==> config.mk <==
export PLATFORM = asap7
export DESIGN_NAME = muldiv_ctrl
export DESIGN_NICKNAME = d
export VERILOG_FILES = /design/src/rtl/muldiv_ctrl.sv
export SDC_FILE = /design/constraint.sdc
export NUM_CORES = 1
export LEC_CHECK = 0
export BUFFER_PORTS_ARGS = -buffer_cell BUFx3_ASAP7_75t_R
export CORE_MARGIN = 1
export CORE_UTILIZATION = 45
export CORNER = WC
export CTS_CLUSTER_DIAMETER = 50
export DETAILED_ROUTE_END_ITERATION = 12
export GPL_TIMING_DRIVEN = 0
export HOLD_SLACK_MARGIN = 8.0
export PLACE_DENSITY = 0.68
export SLEW_MARGIN = 15
export SYNTH_ARGS = -nofsm -noshare
export SYNTH_HDL_FRONTEND = slang
export SYNTH_SLANG_ARGS = --single-unit
==> constraint.sdc <==
# times in ps, capacitances in fF
create_clock -name clk -period 1000 [get_ports clk]
set_input_delay 100 -clock clk [delete_from_list [all_inputs] [get_ports clk]]
set_output_delay 100 -clock clk [all_outputs]
set_load 5 [all_outputs]
==> src/rtl/muldiv_ctrl.sv <==
// Sequential signed 32x32 multiplier (radix-2 Booth) and restoring divider.
// The HI/LO results are registered and held until the next valid completion.
module muldiv_ctrl (
    input  logic        clk,
    input  logic        reset,
    input  logic        start,
    input  logic        op,
    input  logic [31:0] a_in,
    input  logic [31:0] b_in,
    output logic        busy,
    output logic        done,
    output logic        div_zero,
    output logic        hi_w,
    output logic        lo_w,
    output logic [31:0] hi_out,
    output logic [31:0] lo_out,
    output logic [2:0]  dbg_state_o
);

    // Handshake: start is taken only in IDLE (operands sampled on that edge);
    // the result is reported by a single-cycle done pulse, and start seen in
    // any other state is dropped.
    localparam logic [2:0] S_IDLE = 3'd0;
    localparam logic [2:0] S_MULT = 3'd1;
    localparam logic [2:0] S_DIV  = 3'd2;
    localparam logic [2:0] S_FIX  = 3'd3;
    localparam logic [2:0] S_DONE = 3'd4;

    logic [2:0]  state_q, state_d;
    logic [5:0]  cnt_q, cnt_d;
    logic [64:0] p_q, p_d;
    logic [31:0] m_q, m_d;
    logic        sa_q, sa_d;
    logic        sb_q, sb_d;
    logic        dz_q, dz_d;
    logic [31:0] hi_q, hi_d;
    logic [31:0] lo_q, lo_d;

    logic [31:0] abs_a, abs_b;
    logic [32:0] booth_sum;
    logic [64:0] booth_next;
    logic [32:0] div_shift, div_diff;
    logic [31:0] div_rem, div_quo;
    logic [64:0] div_next;

    assign abs_a = a_in[31] ? (32'd0 - a_in) : a_in;
    assign abs_b = b_in[31] ? (32'd0 - b_in) : b_in;

    // Booth add is done at 33 bits so the shifted-in sign stays correct
    // when the multiplicand is 0x80000000.
    always_comb begin
        booth_sum = {p_q[64], p_q[64:33]};
        case (p_q[1:0])
            2'b01:   booth_sum = {p_q[64], p_q[64:33]} + {m_q[31], m_q};
            2'b10:   booth_sum = {p_q[64], p_q[64:33]} - {m_q[31], m_q};
            default: booth_sum = {p_q[64], p_q[64:33]};
        endcase
        booth_next = {booth_sum, p_q[32:1]};
    end

    // Divide layout reuses the product register: {remainder, quotient, spare}.
    always_comb begin
        div_shift = {p_q[64:33], p_q[32]};
        div_diff  = div_shift - {1'b0, m_q};
        if (!div_diff[32]) begin
            div_rem = div_diff[31:0];
            div_quo = {p_q[31:1], 1'b1};
        end else begin
            div_rem = div_shift[31:0];
            div_quo = {p_q[31:1], 1'b0};
        end
        div_next = {div_rem, div_quo, 1'b0};
    end

    always_comb begin
        state_d = state_q;
        cnt_d   = cnt_q;
        p_d     = p_q;
        m_d     = m_q;
        sa_d    = sa_q;
        sb_d    = sb_q;
        dz_d    = dz_q;
        hi_d    = hi_q;
        lo_d    = lo_q;
        case (state_q)
            S_IDLE: begin
                if (start) begin
                    cnt_d = 6'd0;
                    dz_d  = 1'b0;
                    if (!op) begin
                        p_d     = {32'd0, b_in, 1'b0};
                        m_d     = a_in;
                        state_d = S_MULT;
                    end else if (b_in == 32'd0) begin
                        dz_d    = 1'b1;
                        state_d = S_DONE;
                    end else begin
                        p_d     = {32'd0, abs_a, 1'b0};
                        m_d     = abs_b;
                        sa_d    = a_in[31];
                        sb_d    = b_in[31];
                        state_d = S_DIV;
                    end
                end
            end
            S_MULT: begin
                p_d   = booth_next;
                cnt_d = cnt_q + 6'd1;
                if (cnt_q == 6'd31) begin
                    hi_d    = booth_next[64:33];
                    lo_d    = booth_next[32:1];
                    state_d = S_DONE;
                end
            end
            S_DIV: begin
                p_d   = div_next;
                cnt_d = cnt_q + 6'd1;
                if (cnt_q == 6'd31) begin
                    state_d = S_FIX;
                end
            end
            S_FIX: begin
                hi_d    = sa_q ? (32'd0 - p_q[64:33]) : p_q[64:33];
                lo_d    = (sa_q ^ sb_q) ? (32'd0 - p_q[32:1]) : p_q[32:1];
                state_d = S_DONE;
            end
            S_DONE: begin
                state_d = S_IDLE;
            end
            default: begin
                state_d = S_IDLE;
            end
        endcase
    end

    always_ff @(posedge clk) begin
        if (reset) begin
            state_q <= S_IDLE;
            cnt_q   <= 6'd0;
            p_q     <= 65'd0;
            m_q     <= 32'd0;
            sa_q    <= 1'b0;
            sb_q    <= 1'b0;
            dz_q    <= 1'b0;
            hi_q    <= 32'd0;
            lo_q    <= 32'd0;
        end else begin
            state_q <= state_d;
            cnt_q   <= cnt_d;
            p_q     <= p_d;
            m_q     <= m_d;
            sa_q    <= sa_d;
            sb_q    <= sb_d;
            dz_q    <= dz_d;
            hi_q    <= hi_d;
            lo_q    <= lo_d;
        end
    end

    assign busy        = (state_q == S_MULT) || (state_q == S_DIV) || (state_q == S_FIX);
    assign done        = (state_q == S_DONE);
    assign div_zero    = done && dz_q;
    assign hi_w        = done && !dz_q;
    assign lo_w        = done && !dz_q;
    assign hi_out      = hi_q;
    assign lo_out      = lo_q;
    assign dbg_state_o = state_q;

endmodule

; Word level (Yosys, flattened, before mapping)
; Index checks and enable logic that the tools add are counted.
[classes]
add_sub_neg = 8
n_mul = 0
n_div = 0
order_cmp = 0
eq_ne = 12
shift = 0
mux = 27
bitwise = 2
n_reduce_logical = 18
[op_table]
columns = cell, count
row1 = $mux W32, 9
row2 = $mux W65, 3
row3 = $pmux W65 S3, 1
row4 = $pmux W32 S2, 2
row5 = $sub A1 B32 Y32 const A, 4
row6 = $pmux W33 S2, 1
row7 = $add A32 B32 Y33, 1
row8 = $sub A32 B32 Y33, 1
row9 = $sub A33 B32 Y33, 1
row10 = $logic_not A32 Y1, 1
row11 = $mux W3, 5
row12 = $pmux W3 S4, 1
row13 = $pmux W6 S2, 1
row14 = $reduce_and A3 Y1, 3
row15 = $ne A2 B2 Y1 const B, 4
row16 = $add A6 B1 Y6 const B, 1
row17 = $eq A3 B2 Y1 const B, 2
row18 = $eq A6 B5 Y1 const B, 1
row19 = $mux W6, 1
row20 = $reduce_and A2 Y1, 3
row21 = $reduce_and A4 Y1, 1
row22 = $reduce_bool A2 Y1, 2
row23 = $eq A3 B1 Y1 const B, 1
row24 = $eq A3 B3 Y1 const B, 1
row25 = other kinds (12), 16
[word_totals]
ff_bits = 173
latch_bits = 0
ramBits = 0
romBits = 0
inputBits = 68
out_inout_bits = 72
n_memories = 0

; Longest topological paths before layout
; Gate-level depths: netlist (run 1).
[logic_depth]
ltp_word = 6
depth_mapped = 19

; Least setup slack after synthesis (run 1)
; OpenSTA, ideal clock, no wires.
[synth_timing]
kind = input port to flip-flop
startpoint = in b_in[4]
endpoint = reg p_q[47]
setup_ps = 28.8
t_arrival_ps = 1026.0
required_ps = 971.2
slack_ps = -54.8
cell_stages = 15
path_cell_list = OR5x1 OR5x1 OR3x1 OR4x1 OR5x1 OR4x1 OR4x1 OR5x1 BUFx3 OR2x2 NAND2x1 BUFx6f BUFx3 BUFx3 OA31x2
[synth_via]
elab_chain_len = 3
[synth_rtl]
columns = item, line_no
row1 = from (decl), 9  ; input logic [31:0] b_in,
row2 = $logic_not A32 Y1, 94  ; end else if (b_in == 32'd0) begin
row3 = $ne A3 B3 Y1 (no line), n/a
row4 = $reduce_and A3 Y1 (no line), n/a
row5 = to (signal assigned), 150  ; p_q <= p_d;
row6 = to (decl), 31  ; logic [64:0] p_q, p_d;
; No other way between the ends.
; A chain may end at the register's enable or synchronous reset.

; Worst setup path after layout (run 1)
[layout_timing]
startpoint = in b_in[1]
endpoint = reg p_q[38]
; Same word-level chain as after synthesis.

==> results.cfg, run 1 <==
[status]
status = completed

[synthesis]
synth_most_common_cell = BUFx2
synth_cell_types = 39
synth_common_cells = 287 x BUFx2, 223 x XNOR2x2, 199 x AO21x1
syn_avg_cell_area_um2 = 0.1156
syn_area_um2 = 279.9
syn-num-nets = 2492
synthArstFlopShare = 0
synth_seq_area_share = 0.1802
netlist_instances = 2421
ys_top_cells_by_area = DFFHQNx1 18%, XNOR2x2 13%, BUFx2 7.5%
synth_top_area_share = 0.1802
synth_top_flop_cell = DFFHQNx1
synth_seq_cells = 173
yosysWarnings = 1
yosysTopAreaCell = DFFHQNx1

[clocking]
numCtsBuffers = 17
holdBufCountCts = 0
clk_latency_ps = 125
cts_tree = built
clk_pin_slew_ps = 22
cts.sink_count = 173
cts_root_buf = BUFx8
clk_path_buf_depth = 2
cts.htree.levels = 4

[power_and_ir_drop]
p_clk_frac = 0.105
peakVddDrop_mv = 1.994
leakagePower_nw = 4004
pwr-share-comb = 0.753
p_total_mw = 1.912
swShare = 0.4278
p_seq_frac = 0.141
p_switching_mw = 0.8180
power_density_nw_per_um2 = 6216
intPower_mw = 1.090

[setup_path]
path_max_fanout = 10
start_kind = input pin
setup.worst_path.end_class = register
cp_data_required_time_ps = 1106
crit_type = in -> reg
cp.arrival_ps = 1100

[floorplan]
rows = 92
core_area_um2 = 618.4
die_h_um = 26.94
dieWidth_um = 26.94
initial_utilization = 0.4527
dieArea_um2 = 725.8
ios = 140

[global_route]
gr-total-overflow = 0
grt_pass1_wl_mm = 13.14
grt_pass1_vias = 21302
grt_max_degree = 18
grt_use_total = 0.1507

[timing]
tightest_slew_ps = 153.6
finalMaxSlewViolations = 0
skew_ps = 10.57
finalSetupViolCount = 0
fin_crit_ps = 993.7
fmax_ghz = 1.006
finalHoldViolCount = 0
slew_headroom = 0.5200
finalCritPeriodShare = 0.9937
rsz0062_at_grt = no

[cells_and_area]
area_growth_pct = 9.885
drive_above_1_share = 0.5239
diodes = 0
design_area_um2 = 307.6
final_nets = 2654

[placed_design]
postPlaceCellArea_um2 = 297.5
routabilityCongestion = 0.6834
hpwl_mm = 7.315
port_buffers = 136

[route]
via_per_inst = 8.956
drt_iter0_markers = 579
vias = 24898
antenna_left = 0
wl_mm = 9.408
drt_first_pass_iters = 4
wl_per_cell_um = 3.384
drc_errors = 0

[min_path]
holdCritPathClass = in -> reg

[run]
drv_cap = 0
## cell type report
cell class                 count  area (um^2)
clock inverter                10        2.581
buffer                       300        22.39
clock buffer                  22        6.663
multi-input combinational   1756        199.3
timing repair buffer         143        12.50
tap                          184        5.365
inverter                     192        8.413
fill                        3229        310.8
sequential                   173        50.45
## routing by layer
layer	vias to the layer above	wire length [um]	track usage
M1	8704	-	-
M2	13612	3300	0.3387
M3	2266	4411	0.2988
M4	308	1333	0.05575
M5	6	352	0.04112
M6	2	9	0.00008515
M7	-	2	0.0003062
## cell families (layout without fill, tap and decap cells)
group	count (synthesis)	in the layout	share of synthesized area
XOR/XNOR	276	276	0.1581
AO/OA/AOI/OAI	716	716	0.2948
adder cells (fa/ha/maj)	47	47	0.02281
buffers and inverters	492	667	0.1090
AND/OR/NAND/NOR	717	717	0.2351
flip-flops	173	173	0.1802
## per-stage QoR
| step | util | std cells | worst slack, ps | hold WS [ps] | TNS [ps] |
|---|---|---|---|---|---|
| CTS | 0.4966 | 2777 | 1.973 | 29.94 | 0 |
| global placement | 0.4810 | 2741 | -135.1 | 78.71 | -8667 |
| floorplan | - | 2421 | 1.217 | 75.63 | 0 |
| detailed placement | 0.4810 | 2741 | -137.5 | 79.67 | -9053 |
| global route | 0.4975 | 2780 | 1.579 | 32.18 | 0 |
| finish | 0.4975 | 2780 | 6.319 | 38.12 | 0 |
## flip-flops by register name, indices dropped and copies added (netlist names)
| name | cells |
|---|---|
| p_q | 65 |
| dz_q | 1 |
| dbg_state_o | 3 |
| sa_q | 1 |
| m_q | 32 |
| lo_out | 32 |
| hi_out | 32 |
| cnt_q | 6 |
| sb_q | 1 |
## path summary, 6_finish.rpt
| check | startpoint | to | slack (ps) | cells after the start |
|---|---|---|---|---|
| min | start | cnt_q[2] | 38 | 4 |
| max | b_in[1] | p_q[38] | 6 | 16 |
| max reg2reg | m_q[0] | p_q[58] | 12 | 17 |
| min reg2reg | lo_out[2] | lo_out[2] | 79 | 1 |
## cell usage in the layout (no fill, tap or decap), types with 27 or more instances in the layout
cell        n
OR3x1      98
BUFx3     149
MAJx2      44
OAI22x1    27
OA211x2   162
AND3x1     83
INVx1     191
AO221x1    34
NOR2x1     74
OR2x2      87
OAI21x1    32
NAND2x1   142
DFFHQNx1  173
AO21x1    199
XNOR2x2   223
BUFx2     288
XOR2x2     53
AND4x1     34
AND2x2    119
OA21x2    145
## critical path: stages
cell and delay [ps]:
BUFx3 30, OR5x1 93, OR5x1 81, OR3x1 68, OR4x1 77, OR5x1 83, OR4x1 75, OR4x1 67
OR5x1 73, BUFx3 47, OR2x6 52, AND2x2 49, BUFx4f 52, BUFx3 53, OA211x2 58, BUFx2 31
## timing repair
| item | 4_1_cts | 5_1_grt |
|---|---|---|
| pin swaps | 4 | 3 |
| endpoints found under the setup margin | 40 | 28 |
| resized for setup | 3 | 8 |
| setup buffers | 4 | 3 |
## power by group through the flow
stage / clock, mW / sequential, mW / combinational [mW]
floorplan: 0 / 0.269 / 1.21
CTS: 0.202 / 0.270 / 1.41
global route: 0.208 / 0.273 / 1.48
finish: 0.201 / 0.271 / 1.44
global placement: 0 / 0.275 / 1.39
detailed placement: 0 / 0.276 / 1.41
(Power assumes the default switching activity.)
==> inputs of run 2 (changes only) <==
- PLACE_DENSITY: 0.68 -> 0.65
- clock period: 1000 -> 1100 ps (I/O delays scaled with it)
==> results.cfg, run 2 (same netlist as run 1, synthesis figures left out) <==
[setup_path]
path_max_fanout = 10
cp_data_required_time_ps = 1190
crit_type = in -> reg
start_kind = input pin
crit_start = b_in[3]
cp.arrival_ps = 1186
setup.worst_path.end_class = register
r2r_start = p_q[1]

[status]
status = completed

[route]
wl_per_cell_um = 3.425
antenna_left = 0
wl_mm = 9.491
drt_iter0_markers = 568
via_per_inst = 8.982
drt_first_pass_iters = 5
drc_errors = 0
vias = 24889

[timing]
tightest_slew_ps = 176.4
worst_hold_slack_ps = 43.56
fmax_ghz = 0.9125
finalHoldViolCount = 0
skew_ps = 10.92
fin_crit_ps = 1096
finalSetupViolCount = 0
finalCritPeriodShare = 0.9963
slew_headroom = 0.4489
rsz0062_at_grt = no
finalMaxSlewViolations = 0

[clocking]
holdBufCountCts = 0
cts.htree.levels = 4
cts_tree = built
cts_setup_buffers = 0
cts.sink_count = 173
clk_latency_ps = 124
cts_root_buf = BUFx8
clk_path_buf_depth = 2
clk_pin_slew_ps = 22
numCtsBuffers = 17

[power_and_ir_drop]
leakagePower_nw = 3976
power_density_nw_per_um2 = 5678
peakVddDrop_mv = 2.201

[global_route]
grt_max_degree = 17
gr-total-overflow = 0
grt_pass1_vias = 20938
grt_pass1_wl_mm = 13.22
grt_use_total = 0.1522

[cells_and_area]
mostFrequentLayoutCells = 289 x BUFx2, 223 x XNOR2x2, 199 x AO21x1, 192 x INVx1, 173 x DFFHQNx1
area_growth_pct = 9.224
final_nets = 2647
fillers = 3273
diodes = 0
drive_above_1_share = 0.5207
ff_latch_area_um2 = 50.45
largest_reg_flops = 65
multi_input_area_um2 = 199.0
design_area_um2 = 305.8
final_common_cell = BUFx2
top_register = p_q

[floorplan]
ios = 140
rows = 92
die_h_um = 26.94
dieArea_um2 = 725.8
core_area_um2 = 618.4
initial_utilization = 0.4527
dieWidth_um = 26.94

[placed_design]
hpwl_mm = 7.361
postPlaceCellArea_um2 = 297.2
routabilityCongestion = 0.6616
port_buffers = 136

[min_path]
hp-start = start
holdCritPathClass = in -> reg

[run]
drv_cap = 0
[run 2: cell count changes in the layout (fill, tap and decap cells not counted), moves of 2 or more]
| cell | previous run | this run |
|---|---|---|
| BUFx10 | 2 | 0 |
| BUFx6f | 4 | 1 |
| BUFx24 | 2 | 4 |
| NAND2x1 | 142 | 144 |
| NAND2x2 | 2 | 0 |
| BUFx4f | 3 | 1 |
| INVx3 | 0 | 2 |
| CKINVDCx8 | 3 | 0 |
| BUFx3 | 149 | 147 |
[run 2: worst paths after layout]
| path | to | slack, ps | cells after the start |
|---|---|---|---|
| worst min-delay path | cnt_q[2] | 44 | 4 |
| worst max register to register | hi_out[23] | 27 | 19 |
| worst min register to register | lo_out[1] | 81 | 1 |
| worst max-delay path | p_q[47] | 4 | 16 |
[run 2: cell type report]
cell class / instances / share of cell area
Clock inverter: 7 / 0.004339
Tap cell: 184 / 0.01755
Sequential cell: 173 / 0.1650
Timing Repair Buffer: 136 / 0.03891
Buffer: 300 / 0.07243
Clock buffer: 23 / 0.02356
Inverter: 192 / 0.02747
Multi-Input combinational cell: 1756 / 0.6508
[run 2: what timing repair did]
action,CTS,global route
gates resized for setup,0,1
endpoints found under the hold margin,0,0
endpoints found under the setup margin,0,3
[run 2: routing by layer]
layer,vias to the layer above,wire length (um),track usage
M7,-,0,0
M6,0,8,0
M5,5,332,0.04118
M4,261,1331,0.06050
M3,2210,4410,0.2948
M2,13725,3409,0.3472
M1,8688,-,-
[run 2: worst max-delay path: stages]
cell     delay [ps]
BUFx3            27
OR5x1            92
OR5x1            91
OR3x1            68
OR4x1            83
OR5x1            94
OR4x1            85
OR4x1            89
OR5x1            78
BUFx3            47
OR2x2            54
NAND2x1          35
BUFx6f           46
BUFx3            57
BUFx4f           59
OA31x2           56
[run 2: power by group]
part / internal [mW] / total [mW] / switching, mW
Clock: 0.115 / 0.186 / 0.0711
Combinational: 0.664 / 1.30 / 0.636
Sequential: 0.213 / 0.246 / 0.0324
[run 2: through the flow]
stage            util  std cells  total power, mW  setup TNS [ps]  setup WS, ps
2_1_floorplan       -       2421            1.342               0         35.18
3_5_place_dp   0.4806       2741            1.529           -4762        -112.3
4_1_cts        0.4944       2771            1.712               0         9.133
5_1_grt        0.4945       2771            1.777               0         6.305
3_3_place_gp   0.4806       2741            1.520           -4452        -107.5
6_report       0.4945       2771            1.736               0         4.097
==> inputs of run 3 (changes only) <==
- CORE_ASPECT_RATIO: default -> 0.8
==> results.cfg, run 3 (same netlist as run 1, synthesis figures left out) <==
[clocking]
clk_latency_ps = 125
cts_tree = built
numCtsBuffers = 17
clk_path_buf_depth = 2
holdBufCountCts = 0
cts.sink_count = 173
clk_pin_slew_ps = 22
cts.htree.levels = 4
cts_root_buf = BUFx8

[cells_and_area]
area_growth_pct = 9.385
largest_reg_flops = 65
final_common_cell = BUFx2
final_nets = 2649
fillers = 3282
diodes = 0
design_area_um2 = 306.2
mostFrequentLayoutCells = 290 x BUFx2, 223 x XNOR2x2, 199 x AO21x1, 192 x INVx1, 173 x DFFHQNx1
drive_above_1_share = 0.5214
top_register = p_q

[timing]
tightest_slew_ps = 165.9
finalMaxSlewViolations = 0
slew_headroom = 0.4816
rsz0062_at_grt = yes
fin_tns_setup_ps = 0
finalSetupViolCount = 0
finalHoldViolCount = 0
fmax_ghz = 0.9187
finalCritPeriodShare = 0.9896
fin_crit_ps = 1089
skew_ps = 11.57

[route]
antenna_left = 0
wl_m3_mm = 4.081
drt_iter0_markers = 719
vias = 25007
drc_errors = 0
wl_m2_mm = 3.608
via_per_inst = 8.941
route.m4.wl_mm = 1.674
drt_first_pass_iters = 4
wl_per_cell_um = 3.446
wl_mm = 9.639

[placed_design]
routabilityCongestion = 0.6500
hpwl_mm = 7.513
postPlaceCellArea_um2 = 297.8
port_buffers = 136

[floorplan]
rows = 82
ios = 140
initial_utilization = 0.4547
dieArea_um2 = 726.4
dieWidth_um = 29.89
die_h_um = 24.31
core_area_um2 = 615.7

[setup_path]
timing.rr.end = hi_out[31]
r2r_slack_ps = 11
cp_data_required_time_ps = 1216
cp.arrival_ps = 1204
r2r_start = p_q[1]
path_max_fanout = 10
crit_type = reg -> reg
cp_cell_sequence = BUFx2, INVx1, BUFx2, AND2x2, BUFx2, OA21x2, OR2x2, FAx1, MAJx2, OA21x2, OA21x2, OA21x2, OAI21x1, AOI211x1, BUFx3, OA31x2, XNOR2x2, OA31x2, OA211x2, BUFx2
crit_slowest_cell = AOI211x1
cpPeakStageDelay_ps = 76
setup.worst_path.end_class = register
worstRegToRegCells = 20
start_kind = register

[min_path]
holdCritPathClass = in -> reg
hp-start = start
holdPathStages = 4
whs_endpoint = cnt_q[2]

[power_and_ir_drop]
p_clk_frac = 0.098
swShare = 0.4362
peakVddDrop_mv = 2.466
p_total_mw = 1.737
p_seq_frac = 0.142
power_density_nw_per_um2 = 5672
pwr-share-comb = 0.759
p_switching_mw = 0.7577
leakagePower_nw = 3963
intPower_mw = 0.9753

[global_route]
grt_pass1_wl_mm = 13.38
grt_max_degree = 18
grt_pass1_vias = 21021
grt_use_total = 0.1555
gr-total-overflow = 0

[run]
drv_cap = 0

[status]
status = completed
[run 3: cell types whose count changed in the layout (fill, tap and decap cells not counted), sizes merged]
| cell | delta |
|---|---|
| CKINVDC | +2 |
| INV | +2 |
[run 3: power groups by stage]
stage / clock [mW] / sequential [mW] / combinational [mW]
floorplan: 0 / 0.245 / 1.10
global placement: 0 / 0.251 / 1.28
detailed placement: 0 / 0.252 / 1.29
CTS: 0.172 / 0.246 / 1.29
global route: 0.177 / 0.249 / 1.35
finish: 0.171 / 0.247 / 1.32
[run 3: routing by layer]
layer	part of all wire	GRT usage
M7	0.00041	0
M6	0.00021	0
M5	0.028	0.03438
M4	0.17	0.07431
M3	0.42	0.2764
M2	0.37	0.3785
[run 3: worst max-delay path: cells and delay by family, from the launching register on]
family                     cells  cell delay (ps)
and+or+nand+nor                2               95
adders and majority gates      2               94
xor gates and xnor gates       1               49
DFF                            1               73
buffers and inverters          6              306
AOI/OAI and AO/OA              9              454
[run 3: worst max-delay path by stage]
stage / startpoint / slack (ps) / to / depth (start not counted)
5_1_grt: p_q[1] / -2 / hi_out[31] / 20
4_1_cts: b_in[4] / 10 / p_q[54] / 16
3_3_place_gp: b_in[4] / -110 / p_q[54] / 16
3_5_place_dp: b_in[4] / -113 / p_q[54] / 16
2_1_floorplan: b_in[4] / 35 / p_q[47] / 15
6_report: p_q[1] / 11 / hi_out[31] / 20
[run 3: final cells by class]
type                       instances  area, um^2  share of cell area
sequential                       173       50.45              0.1647
buffer                           300       22.18             0.07242
multi-input combinational       1756       199.0              0.6498
inverter                         192       8.398             0.02743
tap                              206       6.007             0.01962
timing repair buffer             138       12.06             0.03938
clock buffer                      21       5.861             0.01914
clock inverter                    11       2.289            0.007475
[run 3: through the flow]
step                      hold WS (ps)    util  cells  worst slack, ps
after floorplan                  75.63       -   2421            35.18
after global placement           86.93  0.4837   2763           -109.7
after detailed placement         87.45  0.4837   2763           -113.0
after CTS                        40.05  0.4970   2795            9.551
after global routing             46.26  0.4973   2797           -1.655
final                            47.47  0.4973   2797            11.48
[run 3: timing repair]
item                       CTS  global route
gates resized for setup      0             2
setup endpoints to repair    0             4
setup buffers                0             2
hold endpoints to repair     0             0
